**src/rtl/touch_adc_control.sv**
```systemverilog
// touch_adc_control: serial controller for an ADS7843-class 12-bit touch-screen ADC.
// A touch starts an X frame followed by a Y frame, 24 DCLK periods each. Both
// coordinates are then published together on the parallel outputs.
module touch_adc_control #(
  parameter int unsigned DCLK_HALF  = 8,
  parameter logic [7:0]  CMD_X      = 8'h92,
  parameter logic [7:0]  CMD_Y      = 8'hD2,
  parameter int unsigned GAP_CYCLES = 64
) (
  input  logic        CLK,
  input  logic        RST,
  input  logic        ADC_PENIRQ_n,
  input  logic        ADC_DOUT,
  input  logic        ADC_BUSY,
  output logic        ADC_DCLK,
  output logic        ADC_DIN,
  output logic        SCEN,
  output logic [11:0] X_COORD,
  output logic [11:0] Y_COORD
);

  // One counter serves both the DCLK half-period timer and the inter-pair gap timer.
  localparam int unsigned CntMax = (DCLK_HALF > GAP_CYCLES) ? DCLK_HALF : GAP_CYCLES;
  localparam int unsigned CntW   = $clog2(CntMax + 1);

  typedef enum logic [2:0] {
    StIdle,
    StSetup,
    StShiftX,
    StShiftY,
    StLatch,
    StGap
  } state_e;

  state_e          state_q;
  logic [CntW-1:0] cnt_q;
  logic            half_q;    // 0: low half of the DCLK period, 1: high half
  logic [4:0]      period_q;  // DCLK period within the frame, 1..24
  logic [11:0]     sx_q;
  logic [11:0]     sy_q;
  logic            dclk_q;
  logic            din_q;
  logic            scen_q;
  logic [11:0]     x_q;
  logic [11:0]     y_q;

  logic            half_done;
  logic            gap_done;
  logic            sample_win;
  logic [7:0]      cur_cmd;
  logic [2:0]      bit_idx;
  logic            unused_busy;

  // BUSY is informational; sequencing is purely time-based.
  assign unused_busy = ADC_BUSY;

  assign half_done  = (cnt_q == CntW'(DCLK_HALF - 1));
  assign gap_done   = (cnt_q == CntW'(GAP_CYCLES - 1));
  assign sample_win = (period_q >= 5'd10) && (period_q <= 5'd21);
  assign cur_cmd    = (state_q == StShiftX) ? CMD_X : CMD_Y;
  // Bit to present for the period following period_q; only meaningful for periods 1..7.
  assign bit_idx    = 3'(5'd7 - period_q);

  assign ADC_DCLK = dclk_q;
  assign ADC_DIN  = din_q;
  assign SCEN     = scen_q;
  assign X_COORD  = x_q;
  assign Y_COORD  = y_q;

  // Sequencer: state, timers, serial shifting and all registered outputs.
  always_ff @(posedge CLK) begin
    if (RST) begin
      state_q  <= StIdle;
      cnt_q    <= '0;
      half_q   <= 1'b0;
      period_q <= 5'd0;
      sx_q     <= 12'h000;
      sy_q     <= 12'h000;
      dclk_q   <= 1'b0;
      din_q    <= 1'b0;
      scen_q   <= 1'b1;
      x_q      <= 12'h000;
      y_q      <= 12'h000;
    end else begin
      case (state_q)
        StIdle: begin
          dclk_q <= 1'b0;
          din_q  <= 1'b0;
          scen_q <= 1'b1;
          cnt_q  <= '0;
          if (!ADC_PENIRQ_n) begin
            state_q <= StSetup;
            scen_q  <= 1'b0;
            din_q   <= CMD_X[7];
          end
        end
        StSetup: begin
          if (half_done) begin
            state_q  <= StShiftX;
            cnt_q    <= '0;
            half_q   <= 1'b0;
            period_q <= 5'd1;
          end else begin
            cnt_q <= cnt_q + 1'b1;
          end
        end
        StShiftX, StShiftY: begin
          if (!half_done) begin
            cnt_q <= cnt_q + 1'b1;
          end else begin
            cnt_q <= '0;
            if (!half_q) begin
              // Mid-period: DCLK rises, DOUT captured in the data window.
              half_q <= 1'b1;
              dclk_q <= 1'b1;
              if (sample_win) begin
                if (state_q == StShiftX) sx_q <= {sx_q[10:0], ADC_DOUT};
                else                     sy_q <= {sy_q[10:0], ADC_DOUT};
              end
            end else begin
              // Period end: DCLK falls, DIN advances while DCLK is low.
              half_q <= 1'b0;
              dclk_q <= 1'b0;
              if (period_q == 5'd24) begin
                period_q <= 5'd1;
                if (state_q == StShiftX) begin
                  state_q <= StShiftY;
                  din_q   <= CMD_Y[7];
                end else begin
                  state_q <= StLatch;
                  din_q   <= 1'b0;
                end
              end else begin
                period_q <= period_q + 5'd1;
                din_q    <= (period_q < 5'd8) ? cur_cmd[bit_idx] : 1'b0;
              end
            end
          end
        end
        StLatch: begin
          scen_q  <= 1'b1;
          x_q     <= sx_q;
          y_q     <= sy_q;
          state_q <= StGap;
          cnt_q   <= '0;
        end
        StGap: begin
          if (gap_done) begin
            state_q <= StIdle;
            cnt_q   <= '0;
          end else begin
            cnt_q <= cnt_q + 1'b1;
          end
        end
        default: begin
          state_q <= StIdle;
        end
      endcase
    end
  end

endmodule

```
**config.mk**
```make
export PLATFORM = ihp-sg13g2
export DESIGN_NAME = touch_adc_control
export DESIGN_NICKNAME = d
export VERILOG_FILES = /design/src/rtl/touch_adc_control.sv
export SDC_FILE = /design/constraint.sdc
export NUM_CORES = 1
export LEC_CHECK = 0
export BUFFER_PORTS_ARGS = -buffer_cell sg13g2_buf_1
export CAP_MARGIN = 10
export CORE_AREA = 25 25 150 153
export DETAILED_ROUTE_END_ITERATION = 10
export DIE_AREA = 0 0 175 178
export PLACE_DENSITY = 0.67
export SETUP_SLACK_MARGIN = 0.05
export SLEW_MARGIN = 20
export SYNTH_ARGS = -nofsm -noshare
export SYNTH_HDL_FRONTEND = slang
export SYNTH_SLANG_ARGS = --single-unit
```
**constraint.sdc**
```tcl
create_clock -name CLK -period 1.3 [get_ports CLK]
set_clock_uncertainty 0.15 [all_clocks]
set_input_delay 0.39 -clock CLK [delete_from_list [all_inputs] [get_ports CLK]]
set_output_delay 0.39 -clock CLK [all_outputs]
set_load 0.02 [all_outputs]
```
==> results of run 1 <==
[worst max-delay path, cell delays in order (launching register included)]
cell and delay (ns):
dfrbpq_2 0.18, or3_1 0.17, or3_2 0.23, nor4_2 0.15
buf_2 0.12, buf_2 0.10, nand2_2 0.05, a21oi_2 0.06
[report_power, final]
| part | switching, uW | internal (uW) |
|---|---|---|
| registers | 5.83 | 2800 |
| logic | 93.6 | 34.1 |
| clock network | 598 | 974 |
| total | 698 | 3810 |
[routing by layer]
metal   up-vias  GRT usage  routed length, um
Metal3       64    0.07662               4540
Metal1     1563          -                  -
Metal5        -          0                  0
Metal4        0          0                357
Metal2     1237     0.1227               5935
[sequential cells by signal, summed over array words and instances (netlist names)]
register,flops
sx_q,12
period_q,5
ADC_DIN,1
cnt_q,7
ADC_DCLK,1
state_q,3
half_q,1
sy_q,12
Y_COORD,12
SCEN,1
X_COORD,12
[repair_timing]
item	4_1_cts	5_1_grt
pin swaps	10	16
resized for setup	11	36
endpoints found under the setup margin	55	67
setup buffers	3	10
[cell type report]
cell class / instances / area (um2)
clock buffers: 19 / 406.4
repair buffers: 109 / 1018
clock inverters: 13 / 70.76
fillers: 902 / 7575
inverters: 10 / 56.25
tie cells: 67 / 486.3
flip-flops and latches: 67 / 3293
multi-input cells: 262 / 2602
[metrics by stage]
| step | area (um2) | setup slack (ns) |
|---|---|---|
| final | 7933 | -0.03806 |
| after global routing | 7933 | -0.1194 |
| after CTS | 7669 | -0.04265 |
| after detailed placement | 7123 | -0.1170 |
| after global placement | 7123 | -0.09338 |
| after floorplan | 6563 | -0.02336 |
[Yosys cell counts (all sizes together), types with 2 or more instances]
| library cell | n | area (um2) |
|---|---|---|
| nand2 | 112 | 885.4 |
| a221oi | 4 | 58.06 |
| dfrbpq | 67 | 3282 |
| xnor2 | 3 | 43.55 |
| or2 | 2 | 18.14 |
| o21ai | 10 | 90.72 |
| nor2 | 12 | 90.72 |
| or3 | 3 | 38.10 |
| and2 | 2 | 18.14 |
| inv | 10 | 54.43 |
| a22oi | 4 | 43.39 |
| nor4 | 6 | 97.98 |
| xor2 | 4 | 58.06 |
| nand2b | 3 | 27.22 |
| a21oi | 59 | 644.1 |
| buf | 22 | 228.6 |
| or4 | 3 | 43.55 |
| nand3 | 7 | 63.50 |
| nor2b | 6 | 54.43 |
| a21o | 3 | 38.10 |
| nor3 | 16 | 145.2 |
[cells by family after synthesis]
logic type	Yosys count	share of synthesized area
AOI/OAI and AO/OA	80	0.1441
DFF	67	0.5410
buffers and inverters	32	0.04665
other	1	0.001196
and+or+nand+nor	175	0.2503
xor gates and xnor gates	7	0.01675
[worst min path at each step]
stage / to / cells past startpoint / slack, ns
2_1_floorplan: X_COORD[11] / 2 / 0.12
3_3_place_gp: Y_COORD[9] / 2 / 0.13
3_5_place_dp: Y_COORD[1] / 2 / 0.14
5_1_grt: sy_q[0] / 3 / 0.1
4_1_cts: sx_q[0] / 3 / 0.08
6_report: sx_q[0] / 3 / 0.12
==> flow_summary_export.csv, run 1 <==
group,metric,value,unit
routing,drc,0,
cells_and_area,drive_above_1_share,0.2322,
setup_path,path_max_fanout,5,
hold_path,hp-class,"in -> reg",
timing,fin_crit_sh,1.029,
timing,max_slew_margin,0.9020,
grt,grt-ovfl-total,0,
die,die_area,31150,um2
timing,fin_crit,1.338,ns
grt,grt_max_degree,17,
placed_design,dp_hpwl,8078,um
setup_path,worst-setup-path-type,"reg -> reg",
cells_and_area,nets,539,
clock_tree,clock_latency,0.33,ns
setup_path,reg2reg_slack,-0.04,ns
routing,post_drt_wl_per_cell,19.80,um
timing,maxSlewViolCount,0,
placed_design,portBuffers,30,
clock_tree,path_clk_slew,0.03,ns
synth,post_synth.cell_area_avg,16.76,um2
die,ios,32,
setup_path,crit_start,"cnt_q[5]",
timing,fmax,747.3,MHz
placed_design,gp_congestion,0.4751,
grt,grt_pass1_wl,17370,um
timing,fin_ws,-0.03806,ns
cells_and_area,n_antenna_cell,0,
outcome,status,"finished, violations left",
routing,ant_nets,0,
die,n_tap_cell,0,
cells_and_area,utilization,0.5115,
synth,ys_types,32,
clock_tree,clockBufferDepth,2,
pwr,p_per_area,568.2,nW/um2
setup_path,r2r_cells,7,
routing,drt_iter0_drc,101,
die,rows,33,
routing,finalWirelength,10830,um
die,die_h,178,um
setup_path,rr_endpoint,"sy_q[9]",
placed_design,dp.cells,503,
grt,grt_usage,0.04846,
outcome,violations,"max-fanout violations, negative setup slack",
cells_and_area,area_growth,30.74,%
pwr,peakVddDrop,7.120,mV
synth,ys.flop_type,"dfrbpq_1",
grt,grt_pass1_vias,2955,
timing,rsz0062_at_grt,"yes",
pwr,p_leak,0.5094,uW
clock_tree,cts_tree,"built",
synth,yosys_register_bits,67,
run,cap_violations,0,
pwr,power,4507,uW
synth,yosysSeqAreaShare,0.5410,
timing,drv_fanout,1,
setup_path,crit_path_end_kind,"register",
setup_path,crit_required,1.36,ns
clock_tree,clock-root-buffer,"buf_4",
grt,antenna_found_initial,0,
routing,firstDrtPassIters,4,
setup_path,r2r_start,"cnt_q[5]",
setup_path,endpoint,"sy_q[9]",
die,die_w,175,um
timing,tightest_slew,0.2457,ns
die,initial_core_util,0.3912,
setup_path,cp.arrival,1.40,ns
cells_and_area,final_cell_mix,"nand2_1 (85), buf_1 (74), tiehi (67), dfrbpq_1 (61), a21oi_1 (33)",
timing,setup_violations,26,
clock_tree,ctsHtreeMaxLevel,4,
routing,dr_total_vias,2864,
clock_tree,cts.sinks,67,
clock_tree,cts_made_buffers,17,
timing,whs,0.1172,ns
synth,syn_inst,362,
timing,finalSetupTns,-0.5437,ns
clock_tree,cts_hold_buf,0,
synth,yosys_warnings,1,
setup_path,critPathLaunchType,"register",
cells_and_area,layout.cells.non_filler,547,
die,core-area,15510,um2
routing,viasPerCell,5.236,
synth,netlist_area,6067,um2
hold_path,holdCritStartpoint,"ADC_DOUT",
timing,hold_viol_final,0,
cells_and_area,final_common_cell,"nand2_1",
Power figures use the tool's default switching activity.
==> inputs of run 2 (changes only) <==
CORE_AREA = 25 25 137 140   (was 25 25 150 153)
DIE_AREA = 0 0 162 165   (was 0 0 175 178)
PLACE_DENSITY = 0.79   (was 0.67)
==> flow_summary_export.csv, run 2 (synthesis gave the netlist of run 1 again) <==
group,metric,value,unit
die,die_area,26730,um2
clock_tree,clock_latency,0.33,ns
die,n_tap_cell,0,
clock_tree,clock-root-buffer,"buf_4",
routing,drt-metal2-wl,6346,um
routing,highest_layer,"Metal4",
pwr,p_leak,0.3328,uW
placed_design,dp.cells,505,
routing,viasPerCell,5.344,
setup_path,critPathLaunchType,"register",
routing,drc,0,
grt,grt-ovfl-total,0,
pwr,power,4499,uW
setup_path,cp.arrival,1.42,ns
routing,post_drt_wl_per_cell,20.41,um
timing,fin_crit_sh,1.052,
grt,grt_max_degree,17,
run,cap_violations,0,
clock_tree,cts.sinks,67,
placed_design,dp_hpwl,8349,um
timing,finalSetupTns,-0.4811,ns
timing,fmax,731.1,MHz
timing,drv_fanout,1,
clock_tree,cts_tree,"built",
cells_and_area,final_cell_mix,"nand2_1 (83), buf_1 (69), tiehi (67), dfrbpq_1 (60), a21oi_1 (36)",
die,die_h,165,um
pwr,p_per_area,562.2,nW/um2
cells_and_area,layout.cells.non_filler,549,
clock_tree,cts_made_buffers,17,
setup_path,crit_path_end_kind,"register",
clock_tree,cts_hold_buf,0,
routing,dr_total_vias,2934,
routing,ant_nets,0,
cells_and_area,area_growth,31.88,%
die,initial_core_util,0.4805,
setup_path,reg2reg_slack,-0.07,ns
cells_and_area,n_antenna_cell,0,
die,ios,32,
routing,route.metal4.wl,574,um
pwr,peakVddDrop,4.999,mV
routing,firstDrtPassIters,4,
setup_path,worst-setup-path-type,"reg -> reg",
cells_and_area,drive_above_1_share,0.2495,
timing,fin_ws,-0.06787,ns
grt,grt_pass1_wl,18300,um
grt,antenna_found_initial,0,
hold_path,hp-class,"in -> reg",
timing,max_slew_margin,0.8879,
cells_and_area,nets,543,
grt,grt_pass1_vias,2994,
routing,drt_iter0_drc,142,
clock_tree,clockBufferDepth,2,
placed_design,gp_congestion,0.4888,
timing,tightest_slew,0.2812,ns
die,die_w,162,um
routing,wl_metal3,4285,um
routing,finalWirelength,11210,um
timing,maxSlewViolCount,0,
setup_path,path_max_fanout,8,
clock_tree,path_clk_slew,0.03,ns
setup_path,crit_required,1.36,ns
placed_design,portBuffers,30,
die,core-area,12630,um2
clock_tree,ctsHtreeMaxLevel,4,
timing,hold_viol_final,0,
outcome,status,"finished, violations left",
timing,fin_crit,1.368,ns
timing,setup_violations,23,
timing,rsz0062_at_grt,"yes",
cells_and_area,final_common_cell,"nand2_1",
grt,grt_usage,0.06073,
die,rows,30,
outcome,violations,"max-fanout violations, negative setup slack",
run 2: changes by cell type in the layout (fill, tap and decap cells not counted), sizes merged:
cell  delta
buf      +2
run 2: area by class of cell:
type                            instances  area [um2]
Fill cell                             646        4627
Sequential cell                        67        3295
Multi-Input combinational cell        262        2609
Timing Repair Buffer                  113        1092
Tie cell                               67       486.3
Clock buffer                           17       391.9
Clock inverter                         13       70.76
Inverter                               10       56.25
run 2: repair_timing:
action,CTS,global route
endpoints found under the setup margin,57,65
cloned,0,0
pin swaps,13,20
setup buffers,8,7
resized for setup,23,28
run 2: worst paths after layout:
| check | startpoint | endpoint | cells past startpoint |
|---|---|---|---|
| worst max-delay path | cnt_q[3] | sy_q[1] | 6 |
| worst max register to register | cnt_q[3] | sy_q[1] | 6 |
| worst min register to register | X_COORD[6] | X_COORD[6] | 2 |
| worst min-delay path | ADC_DOUT | sx_q[0] | 3 |
run 2: where the power goes:
group          internal (uW)  switching [uW]
Clock                    956             594
Combinational           46.5            95.2
Sequential              2800            5.17
Total                   3800             694
run 2: layer usage:
metal,track usage,vias up
Metal1,-,1568
Metal2,0.1686,1271
Metal3,0.08351,95
Metal4,0.002086,0
Metal5,0,-
run 2: through the flow:
step	util	cell area (um2)	hold WS, ns	worst slack [ns]
3_5_place_dp	0.5727	7232	0.1386	-0.08550
4_1_cts	0.6220	7855	0.08206	-0.05044
6_report	0.6336	8002	0.09777	-0.06787
5_1_grt	0.6336	8002	0.08503	-0.1501
2_1_floorplan	-	6563	0.1233	-0.02336
3_3_place_gp	0.5727	7232	0.1329	-0.07050
run 2: critical path: stages, from the launching register on:
cell and delay (ns):
dfrbpq_2 0.18, or3_1 0.16, or3_2 0.22, nor4_2 0.22, buf_8 0.15, nand2_2 0.07
a21oi_2 0.08
==> inputs of run 3 (changes only) <==
clock period = 1.2 ns   (was 1.3 ns; I/O delays follow)
==> flow_summary_export.csv, run 3 (synthesis gave the netlist of run 1 again) <==
group,metric,value,unit
outcome,status,"finished, violations left",
outcome,violations,"max-fanout violations, negative setup slack",
routing,drc,0,
clock_tree,cts_tree,"built",
die,ios,32,
setup_path,crit_path_end_kind,"register",
routing,finalWirelength,12810,um
pwr,p_leak,0.3141,uW
routing,ant_nets,0,
routing,viasPerCell,5.513,
timing,fmax,731.0,MHz
pwr,seqPwrFrac,0.617,
clock_tree,path_clk_slew,0.03,ns
die,rows,30,
pwr,p_clk_frac,0.348,
setup_path,cp.arrival,1.42,ns
cells_and_area,utilization,0.7043,
die,die_h,165,um
hold_path,hp-class,"in -> reg",
timing,setup_violations,35,
setup_path,crit_family,"simple AND/OR/NAND/NOR gates",
setup_path,path_cells,"or3_1 -> or3_2 -> nor4_2 -> buf_4 -> buf_8 -> nand2_2 -> a21oi_2",
placed_design,gp_congestion,0.4871,
cells_and_area,area_growth,46.59,%
pwr,p_int,4158,uW
setup_path,worst-setup-path-type,"reg -> reg",
die,n_tap_cell,0,
pwr,power,4943,uW
pwr,p_per_area,555.7,nW/um2
die,die_w,162,um
timing,fin_crit,1.368,ns
setup_path,crit_required,1.25,ns
cells_and_area,final_cell_mix,"nand2_1 (77), buf_1 (72), tiehi (67), buf_8 (58)",
cells_and_area,drive_above_1_share,0.3583,
timing,hold_viol_final,0,
grt,antenna_found_initial,0,
grt,grt_pass1_wl,18840,um
grt,grt_usage,0.06197,
pwr,p_sw,783.8,uW
placed_design,dp.cells,513,
clock_tree,clock_latency,0.33,ns
clock_tree,ctsHtreeMaxLevel,4,
timing,maxSlewViolCount,0,
run,cap_violations,0,
timing,whs,0.09088,ns
setup_path,cpPeakStageDelay,0.22,ns
grt,grt_max_degree,17,
grt,grt-ovfl-total,0,
placed_design,dp_hpwl,8397,um
die,core-area,12630,um2
clock_tree,cts_made_buffers,17,
pwr,netSwitchingFraction,0.1586,
grt,grt_pass1_vias,3110,
die,die_area,26730,um2
setup_path,crit_buf_inv,2,
cells_and_area,nets,567,
routing,dr_total_vias,3170,
routing,firstDrtPassIters,4,
timing,rsz0062_at_grt,"yes",
setup_path,slowest_stage,"or3_2",
cells_and_area,final_common_cell,"nand2_1",
timing,fin_ws,-0.1679,ns
timing,drv_fanout,1,
setup_path,critPathLaunchType,"register",
clock_tree,cts.sinks,67,
clock_tree,clock-root-buffer,"buf_4",
timing,fin_crit_sh,1.140,
die,initial_core_util,0.4805,
cells_and_area,n_antenna_cell,0,
placed_design,portBuffers,30,
clock_tree,clockBufferDepth,2,
setup_path,path_max_fanout,5,
timing,tightest_slew,0.2478,ns
timing,max_slew_margin,0.9012,
routing,drt_iter0_drc,282,
routing,post_drt_wl_per_cell,22.28,um
clock_tree,cts_hold_buf,0,
pwr,peakVddDrop,8.444,mV
cells_and_area,layout.cells.non_filler,575,
pwr,power_frac_comb,0.036,
## run 3: metrics by stage
stage	setup slack (ns)	setup TNS, ns	area (um2)
6_report	-0.1679	-3.922	8894
5_1_grt	-0.2394	-6.598	8894
4_1_cts	-0.1539	-3.885	8217
3_5_place_dp	-0.1912	-4.904	7243
3_3_place_gp	-0.1756	-4.069	7243
2_1_floorplan	-0.1207	-2.564	6570
## run 3: repair_timing
action,in CTS,in global routing
pin swaps,13,12
endpoints found under the setup margin,84,91
setup buffers,12,19
resized for setup,73,87
hold endpoints to repair,0,0
## run 3: power groups by stage
stage / registers (uW) / clock network (uW) / logic (uW)
after floorplan: 3070 / 0 / 83.0
after global placement: 3070 / 0 / 131
after detailed placement: 3070 / 0 / 134
after CTS: 3040 / 1740 / 152
after global routing: 3050 / 1850 / 196
final: 3050 / 1720 / 176
## run 3: worst paths after layout
check	depth (start not counted)	slack [ns]	endpoint	startpoint
setup / recovery	7	-0.17	sy_q[11]	cnt_q[5]
hold / removal	3	0.09	sx_q[0]	ADC_DOUT
setup reg to reg	7	-0.17	sy_q[11]	cnt_q[5]
hold reg to reg	2	0.16	sy_q[6]	sy_q[5]
## run 3: final cells by class
| cell class | count | area [um2] |
|---|---|---|
| Clock inverter | 13 | 70.76 |
| Sequential cell | 67 | 3344 |
| Tie cell | 67 | 486.3 |
| Clock buffer | 19 | 406.4 |
| Inverter | 10 | 63.50 |
| Timing Repair Buffer | 137 | 1825 |
| Fill cell | 539 | 3734 |
| Multi-Input combinational cell | 262 | 2698 |
## run 3: tightest hold or removal path: cells and delay by family
| kind | cells | cell delay, ns |
|---|---|---|
| AND/OR/NAND/NOR | 1 | 0.05 |
| AO/OA/AOI/OAI | 1 | 0.04 |
| buffers and inverters | 1 | 0.09 |
## run 3: routing by layer
layer / global-route usage / share of wire / routed length [um] / vias to the layer above
Metal4: 0.005735 / 0.053 / 683 / 6
Metal3: 0.08442 / 0.37 / 4706 / 113
Metal2: 0.1694 / 0.58 / 7401 / 1431
Metal1: - / - / - / 1620
Metal5: 0 / 0.0017 / 22 / -
